<file path="src/rtl/mem_bus_arbiter.sv">
// Shares the core-side memory port between fetch reads, store-buffer reads and
// store-buffer writes: two-state grant FSM, fixed priority with write anti-starvation.
module mem_bus_arbiter #(
  parameter int ADDR_WIDTH   = 32,
  parameter int DATA_WIDTH   = 32,
  parameter int SIZE_WIDTH   = 3,
  parameter int STARVE_LIMIT = 8
) (
  input  logic                  clk,
  input  logic                  rst,
  input  logic [ADDR_WIDTH-1:0] if_arb_read_addr,
  input  logic                  if_arb_read_req,
  output logic                  arb_if_read_ack,
  output logic [DATA_WIDTH-1:0] arb_if_data,
  input  logic [ADDR_WIDTH-1:0] stbuf_bus_read_addr,
  input  logic [SIZE_WIDTH-1:0] stbuf_bus_read_size,
  input  logic                  stbuf_bus_read_req,
  output logic                  bus_stbuf_read_ack,
  output logic [DATA_WIDTH-1:0] bus_stbuf_data,
  input  logic [ADDR_WIDTH-1:0] stbuf_bus_write_addr,
  input  logic [SIZE_WIDTH-1:0] stbuf_bus_write_size,
  input  logic [DATA_WIDTH-1:0] stbuf_bus_data,
  input  logic                  stbuf_bus_write_req,
  output logic                  bus_stbuf_write_ack,
  input  logic                  flush,
  output logic                  arb_mem_req,
  output logic                  arb_mem_we,
  output logic [ADDR_WIDTH-1:0] arb_mem_addr,
  output logic [SIZE_WIDTH-1:0] arb_mem_size,
  output logic [DATA_WIDTH-1:0] arb_mem_wdata,
  input  logic                  mem_arb_ack,
  input  logic [DATA_WIDTH-1:0] mem_arb_rdata,
  output logic                  arb_busy,
  output logic [1:0]            arb_grant_id
);

  localparam int CNT_WIDTH = $clog2(STARVE_LIMIT + 1);
  localparam logic [CNT_WIDTH-1:0] STARVE_MAX = CNT_WIDTH'(STARVE_LIMIT);
  localparam logic [1:0] OWN_NONE  = 2'd0;
  localparam logic [1:0] OWN_FETCH = 2'd1;
  localparam logic [1:0] OWN_RD    = 2'd2;
  localparam logic [1:0] OWN_WR    = 2'd3;

  typedef enum logic {IDLE = 1'b0, BUSY = 1'b1} state_t;

  state_t                state_reg, state_next;
  logic [1:0]            owner_reg;
  logic [1:0]            winner;
  logic                  drop_reg;
  logic [CNT_WIDTH-1:0]  starve_reg;
  logic [ADDR_WIDTH-1:0] addr_reg;
  logic [SIZE_WIDTH-1:0] size_reg;
  logic [DATA_WIDTH-1:0] wdata_reg;
  logic                  we_reg;
  logic                  starved;
  logic                  owner_is_read;
  logic                  done;
  logic                  suppress;
  logic [DATA_WIDTH-1:0] rd_mask;

  assign starved       = (starve_reg >= STARVE_MAX);
  assign owner_is_read = (owner_reg == OWN_FETCH) || (owner_reg == OWN_RD);

  // Reads are ineligible during flush; a starved write overrides normal priority.
  always_comb begin
    winner = OWN_NONE;
    if (starved && stbuf_bus_write_req)
      winner = OWN_WR;
    else if (stbuf_bus_read_req && !flush)
      winner = OWN_RD;
    else if (if_arb_read_req && !flush)
      winner = OWN_FETCH;
    else if (stbuf_bus_write_req)
      winner = OWN_WR;
  end

  always_ff @(posedge clk or negedge rst) begin
    if (!rst)
      state_reg <= IDLE;
    else
      state_reg <= state_next;
  end

  always_comb begin
    state_next = state_reg;
    case (state_reg)
      IDLE: if (winner != OWN_NONE) state_next = BUSY;
      BUSY: if (mem_arb_ack) state_next = IDLE;
      default: state_next = IDLE;
    endcase
  end

  // Store-buffer reads return only the requested low-order bytes.
  always_comb begin
    rd_mask = {DATA_WIDTH{1'b1}};
    if (size_reg == SIZE_WIDTH'(1))
      rd_mask = DATA_WIDTH'(16'h00FF);
    else if (size_reg == SIZE_WIDTH'(2))
      rd_mask = DATA_WIDTH'(16'hFFFF);
  end

  always_comb begin
    arb_mem_req         = (state_reg == BUSY);
    arb_busy            = (state_reg == BUSY);
    arb_grant_id        = owner_reg;
    done                = (state_reg == BUSY) && mem_arb_ack;
    suppress            = owner_is_read && (drop_reg || flush);
    arb_if_read_ack     = done && !suppress && (owner_reg == OWN_FETCH);
    bus_stbuf_read_ack  = done && !suppress && (owner_reg == OWN_RD);
    bus_stbuf_write_ack = done && (owner_reg == OWN_WR);
    arb_if_data         = arb_if_read_ack ? mem_arb_rdata : '0;
    bus_stbuf_data      = bus_stbuf_read_ack ? (mem_arb_rdata & rd_mask) : '0;
  end

  assign arb_mem_we    = we_reg;
  assign arb_mem_addr  = addr_reg;
  assign arb_mem_size  = size_reg;
  assign arb_mem_wdata = wdata_reg;

  always_ff @(posedge clk or negedge rst) begin
    if (!rst) begin
      owner_reg <= OWN_NONE;
      drop_reg  <= 1'b0;
      addr_reg  <= '0;
      size_reg  <= '0;
      wdata_reg <= '0;
      we_reg    <= 1'b0;
    end else if (state_reg == IDLE) begin
      owner_reg <= winner;
      case (winner)
        OWN_FETCH: begin
          addr_reg  <= if_arb_read_addr;
          size_reg  <= SIZE_WIDTH'(4);
          wdata_reg <= '0;
          we_reg    <= 1'b0;
        end
        OWN_RD: begin
          addr_reg  <= stbuf_bus_read_addr;
          size_reg  <= stbuf_bus_read_size;
          wdata_reg <= '0;
          we_reg    <= 1'b0;
        end
        OWN_WR: begin
          addr_reg  <= stbuf_bus_write_addr;
          size_reg  <= stbuf_bus_write_size;
          wdata_reg <= stbuf_bus_data;
          we_reg    <= 1'b1;
        end
        default: ;
      endcase
    end else if (mem_arb_ack) begin
      owner_reg <= OWN_NONE;
      drop_reg  <= 1'b0;
    end else if (flush && owner_is_read) begin
      drop_reg <= 1'b1;
    end
  end

  always_ff @(posedge clk or negedge rst) begin
    if (!rst)
      starve_reg <= '0;
    else if (state_reg == IDLE) begin
      if (winner == OWN_WR)
        starve_reg <= '0;
      else if (stbuf_bus_write_req && !starved)
        starve_reg <= starve_reg + 1'b1;
    end else if (stbuf_bus_write_req && owner_reg != OWN_WR && !starved)
      starve_reg <= starve_reg + 1'b1;
  end

endmodule
</file>
<file path="config.mk">
export PLATFORM = asap7
export DESIGN_NAME = mem_bus_arbiter
export DESIGN_NICKNAME = d
export VERILOG_FILES = /design/src/rtl/mem_bus_arbiter.sv
export SDC_FILE = /design/constraint.sdc
export NUM_CORES = 1
export LEC_CHECK = 0
export ABC_AREA = 1
export BUFFER_PORTS_ARGS = -buffer_cell BUFx2_ASAP7_75t_R
export CORE_AREA = 1 1 14.6 14.8
export CORNER = BC
export CTS_BUF_LIST = BUFx8_ASAP7_75t_R
export DETAILED_ROUTE_END_ITERATION = 16
export DIE_AREA = 0 0 15.6 15.8
export PLACE_DENSITY = 0.92
export RECOVER_POWER = 50
export REMOVE_ABC_BUFFERS = 1
export SLEW_MARGIN = 20
export SYNTH_ARGS = -nofsm -noshare
export SYNTH_HDL_FRONTEND = slang
export SYNTH_SLANG_ARGS = --single-unit
</file>
<file path="constraint.sdc">
# times in ps, capacitances in fF
create_clock -name clk -period 190 [get_ports clk]
set_input_delay 28.5 -clock clk [delete_from_list [all_inputs] [get_ports clk]]
set_output_delay 28.5 -clock clk [all_outputs]
set_load 1 [all_outputs]
</file>
==> implementation parameters, run 1 <==
Parameter                              Value

Worst setup path
  Crit path depth    6
  Classification of the worst setup path    flip-flop to output pin
  Largest incremental delay on the critical path    43 ps
  Worst Path Arrival    196 ps
  Max Fanout on Critical Path    7
  RR Startpoint    arb_busy
  Worst setup path start    arb_grant_id[1]
  Crit path max-delay family    simple AND/OR/NAND/NOR gates
  R2r worst-path depth    7
  Reg2reg setup slack    0.4 ps
  Standard cell with the maximum stage delay on the critical path    DFFASRHQNx1
  Crit Reg-Reg Endpoint    arb_mem_addr[6]
  WP buf/inv    3
  Cell Chain, Critical Path    INVx1 -> NAND2x1 -> OR4x2 -> BUFx6f -> NOR3x1 -> BUFx3
  Data required time at the worst endpoint    roughly 160 ps
  Critical Path End Type    output pin
  Nature of the critical path startpoint    flip-flop

Clocking
  Number of clock sinks    76
  Clock tree from TritonCTS    done
  Deepest clock path buffer count    2
  Latest clock arrival within the worst-skew pair    ~41 ps
  H-tree depth    3
  Clock-pin slew on the worst setup and hold paths    14 ps
  Clock Root Buffer    BUFx8
  Num CTS Buffers    9

Floorplan
  Area of the placeable core    between 150 and 200 um^2
  Boundary pin count    312
  Die span in x    approximately 16 um
  Total die area    roughly 250 um^2
  Height of the chip    roughly 16 um
  Starting utilization of the core area    0.446
  Count of standard-cell rows    50

Outcome
  Outcome    finished, violations left
  Violations in the final reports    setup timing

Synthesis
  Synth area leader    DFFASRHQNx1
  Warnings from Yosys    1
  Sequential share of the synthesized area    0.353
  Netlist Area Pre-Place    slightly above 80 um^2
  Top cells by area in the synthesized netlist    DFFASRHQNx1 35%, NOR2x1 14%, NOR3x1 11%
  Mean instance size in the synthesized netlist    0.119 um^2
  Cells after synthesis    689
  Post-synth ARST share    1.00
  Synth cell types    22
  Predominant post-synthesis flop cell    DFFASRHQNx1
  Total of flip-flops plus latches after synthesis    76
  Post-synth top area share    0.353

Final layout
  Area growth syn-to-layout    48.3%
  Leading cell type in the layout, fill and taps excluded    BUFx2
  Final layout net count    approximately 1300
  Final antenna diode count    0
  Share of cells above drive strength 1    0.424
  Highest-count cells in the layout ignoring fill and taps    292 x BUFx2, 170 x INVx1, 126 x NOR2x1
  Design Area, Final    roughly 120 um^2

Power
  Power, Total    about 3100 uW
  Highest ir drop seen on vdd    approximately 0.0073 V
  Share of power burned in registers    0.323
  Design internal power    approximately 1800 uW
  Fraction of power consumed by combinational cells    0.505
  Power Density    25300 nW/um^2
  Reported net switching power    approximately 1200 uW
  Part of the total power dissipated in the clock network    0.172
  Leakage    0.0653 uW
  Sw frac    0.405

Job
  Number of max-cap violations    0

Routing
  Drt first-iter violations    167
  Number of remaining DRC errors    0
  Number of detailed-route iterations in the first pass    4
  Final Routed Wirelength    2270 um
  Count of antenna-violating nets left after detailed routing    0
  Number of vias after detailed routing    ~7000
  Wirelength per Cell    approximately 1.8 um
  Via/cell ratio    between 5 and 6

Timing
  Final-report setup violation count    between 60 and 70
  Measured slew at the worst slew-check pin    approximately 90 ps
  Max transition margin    0.716
  Setup TNS Final    -2099 ps
  Number of hold violations in the final report    0
  Count of pins over their slew limit    0
  RSZ-0062 raised after global routing    yes
  Min Tclk post-route    about 220 ps
  Post-route fraction of the period consumed by the critical path    1.18
  Post-route worst setup slack    -34.7 ps
  Clock Skews    around 2.5 ps
  Fmax    about 4500 MHz

Place
  Placer congestion estimate    0.570
  Cell area after placement    roughly 110 um^2
  Hpwl dp    1760 um
  Buffers added on ports    between 300 and 400
  Setup slack after placement    -1.09 ps

Hold path
  Start point of the worst hold path    stbuf_bus_write_addr[30]
  Worst hold path cell count    3
  Path class of the lowest-slack min-delay path    input pin to flip-flop
  Hold-critical path endpoint    arb_mem_addr[30]

Global routing
  Maximum number of pins on one net before global-route repair    54
  Number of global-route vias before repair    around 7300
  Total congestion overflow after global routing    0
  Global-route wire length before repair    approximately 3500 um
  Total track usage    0.109
[cell families (layout without fill, tap and decap cells)]
| family | after synthesis | count (layout) | share of synthesized area |
|---|---|---|---|
| simple gates | 299 | 299 | 0.388 |
| compound gates | 100 | 100 | 0.127 |
| flops | 76 | 76 | 0.353 |
| buf+inv | 213 | 584 | 0.131 |
| other cells | 1 | 76 | 0.000536 |
[Yosys cell counts, types with 3 or more instances]
library cell	n
INVx1	170
NOR2x1	126
DFFASRHQNx1	76
NOR3x1	57
NAND2x1	50
AND2x2	44
AOI21x1	39
AO21x1	35
BUFx2	27
OA21x2	18
NAND3x1	17
BUFx3	12
OAI21x1	7
INVx2	3
[cell type report]
cell class / instances / area [um^2]
Clock buffer: 9 / 1.57
Clock inverter: 7 / 1.63
Fill cell: 832 / 61.9
Inverter: 174 / 7.71
Multi-Input combinational cell: 399 / 42.7
Sequential cell: 76 / 28.8
Tap cell: 100 / 2.92
Tie cell: 76 / 3.32
Timing Repair Buffer: 394 / 32.4
[worst reg2reg max path, delay by kind of cell (launching register included)]
kind / cells / stage delay, ps
compound gates: 2 / 32
simple gates: 2 / 40
buf+inv: 3 / 60
flops: 1 / 45
[metrics by stage]
stage,hold WS (ps),std cells,utilization
after floorplan,11.6,725,-
after global placement,38.3,1175,0.613
after detailed placement,38.4,1175,0.613
after CTS,0.112,1229,0.649
after global routing,0.356,1235,0.662
final,2.19,1235,0.662
[routing by layer]
metal  GRT usage  up-vias  wire length, um
M2         0.212     3602              706
M1             -     2843                -
M3         0.226      606             1090
M7             0        -                0
M6             0        0                0
M5        0.0407        0              127
M4        0.0574      141              341
[power by group through the flow]
stage          sequential [uW]  combinational [uW]  clock (uW)
3_3_place_gp               993                1470           0
3_5_place_dp              1000                1490           0
4_1_cts                    987                1510         531
5_1_grt                    999                1620         550
6_report                   988                1550         525
2_1_floorplan              990                1060           0
[what timing repair did]
action,4_1_cts,5_1_grt
setup buffers,2,2
endpoints found under the setup margin,66,77
pin swaps,2,2
gates resized for setup,37,52
hold buffers,36,2
cloned,0,3
endpoints found under the hold margin,41,2
[worst max-delay path by stage]
stage                                    end  slack [ps]
final                     bus_stbuf_data[14]         -35
after CTS                 bus_stbuf_data[28]         -36
after global routing       bus_stbuf_data[8]         -43
after detailed placement   bus_stbuf_data[0]          -1
after global placement     bus_stbuf_data[6]        -0.8
after floorplan              arb_mem_addr[0]        -237
Note: power is estimated with default switching activity, not from simulation.
==> run 2, diff against run 1 <==
--- a/config.mk
+++ b/config.mk
@@ -15,7 +15,8 @@
 export PLACE_DENSITY = 0.92
 export RECOVER_POWER = 50
 export REMOVE_ABC_BUFFERS = 1
-export SLEW_MARGIN = 20
+export SKIP_LAST_GASP = 1
+export SLEW_MARGIN = 10
 export SYNTH_ARGS = -nofsm -noshare
 export SYNTH_HDL_FRONTEND = slang
 export SYNTH_SLANG_ARGS = --single-unit
==> implementation parameters, run 2 (synthesized netlist as in run 1, its figures left out) <==
Parameter                              Value

Worst setup path
  Standard cell with the maximum stage delay on the critical path    DFFASRHQNx1
  Largest incremental delay on the critical path    45 ps (+2 ps)
  Classification of the worst setup path    flip-flop to output pin
  Cell Chain, Critical Path    INVx2 -> NAND2x1 -> INVx1 -> AND4x2 -> BUFx6f -> AND2x2 -> BUFx2
  Data required time at the worst endpoint    162 ps (about the same)
  Critical Path End Type    output pin
  Worst Path Arrival    196 ps (about the same)
  Max Fanout on Critical Path    15 (+8)
  Nature of the critical path startpoint    flip-flop

Clocking
  H-tree depth    3 (unchanged)
  Latest clock arrival within the worst-skew pair    41 ps (about the same)
  Clock tree from TritonCTS    done
  Deepest clock path buffer count    2 (unchanged)
  Number of clock sinks    76 (unchanged)
  Num CTS Buffers    9 (unchanged)
  Clock Root Buffer    BUFx8
  Clock-pin slew on the worst setup and hold paths    14 ps (about the same)

Final layout
  Design Area, Final    119 um^2 (-1.5%)
  Number of filler instances in the final layout    867 (+4.2%)
  Area taken by multi-input logic gates    42.2 um^2 (-1.1%)
  Area growth syn-to-layout    46.1%
  Final antenna diode count    0 (unchanged)
  Share of cells above drive strength 1    0.423 (-0.000508)
  Reg area    28.8 um^2 (unchanged)
  Final layout net count    1302 (-0.077%)
  Leading cell type in the layout, fill and taps excluded    BUFx2
  Highest-count cells in the layout ignoring fill and taps    331 x BUFx2, 170 x INVx1, 126 x NOR2x1

Timing
  Post-route worst setup slack    -34.5 ps (+0.140 ps)
  Number of hold violations in the final report    0 (unchanged)
  Post-route fraction of the period consumed by the critical path    1.18 (about the same)
  Fmax    4450 MHz (about the same)
  Clock Skews    2.34 ps (-0.150 ps)
  RSZ-0062 raised after global routing    yes
  Max transition margin    0.722 (+0.00589)
  Count of pins over their slew limit    0 (unchanged)
  Post-Route Hold Slack    2.05 ps (-0.139 ps)
  Final-report setup violation count    66 (unchanged)
  Measured slew at the worst slew-check pin    89.1 ps (-1.89 ps)
  Min Tclk post-route    225 ps (-0.140 ps)

Floorplan
  Total die area    246 um^2 (unchanged)
  Area of the placeable core    183 um^2 (unchanged)
  Starting utilization of the core area    0.446 (unchanged)
  Height of the chip    15.8 um (unchanged)
  Count of standard-cell rows    50 (unchanged)
  Boundary pin count    312 (unchanged)
  Die span in x    15.6 um (unchanged)

Job
  Number of max-cap violations    0 (unchanged)

Place
  Buffers added on ports    311 (unchanged)
  Hpwl dp    1760 um (unchanged)
  Cell area after placement    112 um^2 (unchanged)
  Placer congestion estimate    0.570 (unchanged)

Routing
  Wirelength per Cell    1.82 um (-0.54%)
  Final Routed Wirelength    2250 um (-0.62%)
  Via/cell ratio    5.82 (about the same)
  Drt first-iter violations    137 (-18%)
  Number of vias after detailed routing    7188 (-0.056%)
  Count of antenna-violating nets left after detailed routing    0 (unchanged)
  Number of remaining DRC errors    0 (unchanged)
  Number of detailed-route iterations in the first pass    4 (unchanged)

Global routing
  Total congestion overflow after global routing    0 (unchanged)
  Global-route wire length before repair    3460 um (about the same)
  Maximum number of pins on one net before global-route repair    54 (unchanged)
  Total track usage    0.109 (+0.000170)
  Number of global-route vias before repair    7289 (-0.069%)

Hold path
  Path class of the lowest-slack min-delay path    input pin to flip-flop

Power
  Leakage    0.0623 uW (-4.7%)
  Power, Total    3040 uW (-0.58%)
  Highest ir drop seen on vdd    0.00728 V (about the same)
  Power Density    25500 nW/um^2 (+0.93%)

Outcome
  Outcome    finished, violations left
  Violations in the final reports    setup timing
run 2: cell types whose count changed in the layout (fill, tap and decap cells not counted):
cell	change
AND2x2	+8
AND2x4	-8
BUFx12f	-2
BUFx2	+39
BUFx3	-31
BUFx4f	-2
BUFx6f	-5
run 2: path summary, 6_finish.rpt:
check	start	cells after the start	slack (ps)	to
worst max-delay path	arb_busy	7	-35	arb_if_data[25]
worst min-delay path	stbuf_bus_write_addr[0]	3	2	arb_mem_addr[0]
worst max register to register	arb_busy	7	4	arb_mem_wdata[8]
worst min register to register	arb_mem_we	1	38	arb_mem_we
max in group asynchronous	rst	3	103	arb_busy
min in group asynchronous	rst	2	11	arb_mem_addr[25]
run 2: area by class of cell:
class                      count  area share
clock buffer                   9      0.0132
multi-input combinational    399       0.354
inverter                     174      0.0647
tie                           76      0.0279
tap                          100      0.0244
timing repair buffer         393       0.261
sequential                    76       0.242
clock inverter                 7      0.0137
run 2: layer usage:
| layer | routed length (um) | GRT usage |
|---|---|---|
| M4 | 332 | 0.0568 |
| M7 | 0 | 0 |
| M6 | 0 | 0 |
| M3 | 1090 | 0.227 |
| M5 | 128 | 0.0403 |
| M2 | 703 | 0.213 |
run 2: what timing repair did:
action	CTS	global route
cloned	0	2
setup endpoints to repair	66	77
gates resized for setup	23	7
hold buffers	36	2
hold endpoints to repair	41	2
pin swaps	2	1
setup buffers	2	2
run 2: power breakdown:
group          leakage [uW]  switching, uW  internal (uW)
clock network       0.00202            277            249
logic                0.0514            837            691
registers           0.00881            121            867
total                0.0623           1230           1810
run 2: critical path, delay by kind of cell (launching register included):
kind                   cells  cell delay [ps]
buffers and inverters      4               50
flip-flops                 1               45
AND/OR/NAND/NOR            3               56
run 2: stage by stage:
step                      instances  TNS (ps)  utilization  setup WS [ps]
after floorplan                 725    -19603            -           -237
after global placement         1175     -5.50        0.613         -0.847
after detailed placement       1175     -7.32        0.613          -1.09
after CTS                      1229     -2247        0.647          -36.4
after global routing           1234     -2577        0.652          -42.1
final                          1234     -2078        0.652          -34.5
==> run 3, diff against run 2 <==
--- a/config.mk
+++ b/config.mk
@@ -7,12 +7,13 @@
 export LEC_CHECK = 0
 export ABC_AREA = 1
 export BUFFER_PORTS_ARGS = -buffer_cell BUFx2_ASAP7_75t_R
-export CORE_AREA = 1 1 14.6 14.8
+export CORE_AREA = 1 1 14.1 14.3
 export CORNER = BC
 export CTS_BUF_LIST = BUFx8_ASAP7_75t_R
+export CTS_CLUSTER_DIAMETER = 10
 export DETAILED_ROUTE_END_ITERATION = 16
-export DIE_AREA = 0 0 15.6 15.8
-export PLACE_DENSITY = 0.92
+export DIE_AREA = 0 0 15.1 15.3
+export PLACE_DENSITY = 0.94
 export RECOVER_POWER = 50
 export REMOVE_ABC_BUFFERS = 1
 export SKIP_LAST_GASP = 1
==> constraint.sdc (replaced) <==
# times in ps, capacitances in fF
create_clock -name clk -period 230 [get_ports clk]
set_input_delay 34.5 -clock clk [delete_from_list [all_inputs] [get_ports clk]]
set_output_delay 34.5 -clock clk [all_outputs]
set_load 1 [all_outputs]
==> implementation parameters, run 3 (synthesized netlist as in run 1, its figures left out) <==
Parameter                              Value

Timing
  Final-report setup violation count    62 (-6.1%)
  Post-Route Hold Slack    4.05 ps (+2.00 ps)
  Number of hold violations in the final report    0 (unchanged)
  Measured slew at the worst slew-check pin    155 ps (+65.7 ps)
  Min Tclk post-route    236 ps
  RSZ-0062 raised after global routing    yes
  Count of pins over their slew limit    0 (unchanged)
  Post-route fraction of the period consumed by the critical path    1.03
  Post-route worst setup slack    -6.48 ps (+28.0 ps)
  Max transition margin    0.516 (-0.205)
  Clock Skews    1.93 ps (-0.406 ps)
  Fmax    between 4000 and 5000 MHz

Worst setup path
  Crit path depth    6 (-1)
  Reg2reg setup slack    -6 ps (-10 ps)
  Cell Chain, Critical Path    INVx2 -> BUFx2 -> AOI21x1 -> BUFx24 -> OA21x2 -> AOI21x1
  Crit path max-delay family    buffers and inverters
  Nature of the critical path startpoint    flip-flop
  Data required time at the worst endpoint    256 ps (+95 ps)
  RR Startpoint    arb_busy
  Crit Reg-Reg Endpoint    arb_mem_addr[16]
  Most used cell, CP    AOI21x1
  Largest incremental delay on the critical path    45 ps (about the same)
  Standard cell with the maximum stage delay on the critical path    DFFASRHQNx1
  WP buf/inv    3 (-1)
  Critical Path End Type    flip-flop
  Worst Path Arrival    263 ps (+67 ps)
  Classification of the worst setup path    flip-flop to flip-flop
  R2r worst-path depth    6 (-1)
  Max Fanout on Critical Path    62 (+47)

Clocking
  Clock-pin slew on the worst setup and hold paths    13 ps (-2 ps)
  Num CTS Buffers    9 (unchanged)
  Hold bufs inserted after CTS    0 (-100%)
  Deepest clock path buffer count    2 (unchanged)
  Latest clock arrival within the worst-skew pair    40 ps (about the same)
  Clock Root Buffer    BUFx8
  Number of clock sinks    76 (unchanged)
  Clock tree from TritonCTS    done
  H-tree depth    3 (unchanged)

Global routing
  Maximum number of pins on one net before global-route repair    63 (+17%)
  Total track usage    0.116 (+0.00703)
  Global-route wire length before repair    3420 um (-1.4%)
  Total congestion overflow after global routing    0 (unchanged)
  Number of global-route vias before repair    6933 (-4.9%)

Floorplan
  Boundary pin count    312 (unchanged)
  Starting utilization of the core area    0.482 (+0.0359)
  Die span in x    15.1 um (-3.2%)
  Total die area    231 um^2 (-6.3%)
  Count of standard-cell rows    48 (-4.0%)
  Height of the chip    15.3 um (-3.2%)
  Area of the placeable core    169 um^2 (-7.4%)

Power
  Part of the total power dissipated in the clock network    0.157 (-0.016)
  Highest ir drop seen on vdd    0.00535 V (-26%)
  Share of power burned in registers    0.334 (+0.009)
  Design internal power    1460 uW (-19%)
  Leakage    0.0614 uW (-1.4%)
  Fraction of power consumed by combinational cells    0.509 (+0.007)
  Sw frac    0.402 (-0.00406)
  Power Density    21100 nW/um^2 (-17%)
  Reported net switching power    982 uW (-21%)

Job
  Number of max-cap violations    0 (unchanged)

Final layout
  Highest-count cells in the layout ignoring fill and taps    272 x BUFx2, 168 x INVx1, 126 x NOR2x1
  Design Area, Final    116 um^2 (-3.1%)
  Reg area    28.8 um^2 (unchanged)
  Share of cells above drive strength 1    0.401 (-0.0222)
  Finished Core Util    0.682 (+0.0304)
  Area taken by multi-input logic gates    43.0 um^2 (+1.8%)
  Area growth syn-to-layout    41.5%
  Final layout net count    1251 (-3.9%)
  Final antenna diode count    0 (unchanged)
  Number of filler instances in the final layout    779 (-10%)
  Leading cell type in the layout, fill and taps excluded    BUFx2

Outcome
  Outcome    finished, violations left
  Violations in the final reports    setup timing

Place
  Placer congestion estimate    0.560 (-1.8%)
  Cell area after placement    110 um^2 (-1.8%)
  Setup slack after placement    18.7 ps (+19.8 ps)
  Buffers added on ports    311 (unchanged)
  Hpwl dp    1760 um (+0.50%)

Routing
  Drt first-iter violations    160 (+17%)
  Routed length on M4    304 um (-8.4%)
  Via/cell ratio    5.92 (+1.6%)
  WL M3    1040 um (-4.6%)
  Number of vias after detailed routing    6974 (-3.0%)
  Number of detailed-route iterations in the first pass    4 (unchanged)
  Count of antenna-violating nets left after detailed routing    0 (unchanged)
  Final Routed Wirelength    2230 um (-0.93%)
  Wirelength per Cell    1.89 um (+3.8%)
  Number of remaining DRC errors    0 (unchanged)
  Wire length the detailed router placed on M2    655 um (-6.8%)

Hold path
  Path class of the lowest-slack min-delay path    input pin to async pin
run 3: power groups by stage:
stage               sequential (uW)  combinational, uW  clock, uW
floorplan                       818                875          0
global placement                823               1180          0
detailed placement              827               1200          0
CTS                             816               1230        387
global route                    824               1300        406
finish                          815               1240        383
run 3: metal layers:
layer / global-route usage / vias to the layer above / share of wire
M7: 0 / - / 0
M6: 0 / 0 / 0
M5: 0.0702 / 0 / 0.10
M4: 0.0446 / 181 / 0.14
M3: 0.239 / 556 / 0.47
M2: 0.219 / 3502 / 0.29
M1: - / 2735 / -
run 3: layout make-up:
cell class                 count  share of cell area
multi-input combinational    399               0.372
tap                           96              0.0242
clock buffer                   9              0.0136
clock inverter                 6             0.00416
timing repair buffer         342               0.241
sequential                    76               0.249
inverter                     174              0.0669
tie                           76              0.0288
run 3: worst reg2reg max path, stage delays in order (launching register included):
cell	delay [ps]
DFFASRHQNx1	45
INVx2	12
BUFx2	23
AOI21x1	20
BUFx24	30
OA21x2	84
AOI21x1	9
run 3: worst max path at each step:
stage                   startpoint                 end
2_1_floorplan             arb_busy     arb_mem_addr[0]
3_3_place_gp   stbuf_bus_write_req    arb_mem_addr[13]
3_5_place_dp   stbuf_bus_write_req    arb_mem_addr[29]
4_1_cts                   arb_busy     arb_if_data[29]
5_1_grt            arb_grant_id[1]  bus_stbuf_data[26]
6_report                  arb_busy    arb_mem_addr[16]
run 3: per-stage QoR:
step | std cells | setup TNS [ps] | total power (uW)
CTS | 1175 | -176 | 2440
global route | 1178 | -517 | 2530
finish | 1178 | -171 | 2440
detailed placement | 1150 | 0 | 2030
floorplan | 725 | -14443 | 1690
global placement | 1150 | 0 | 2010
run 3: timing repair:
| action | 4_1_cts | 5_1_grt |
|---|---|---|
| pin swaps | 3 | 1 |
| endpoints found under the setup margin | 65 | 64 |
| gates cloned | 6 | 1 |
| setup buffers | 4 | 2 |
| gates resized for setup | 73 | 15 |
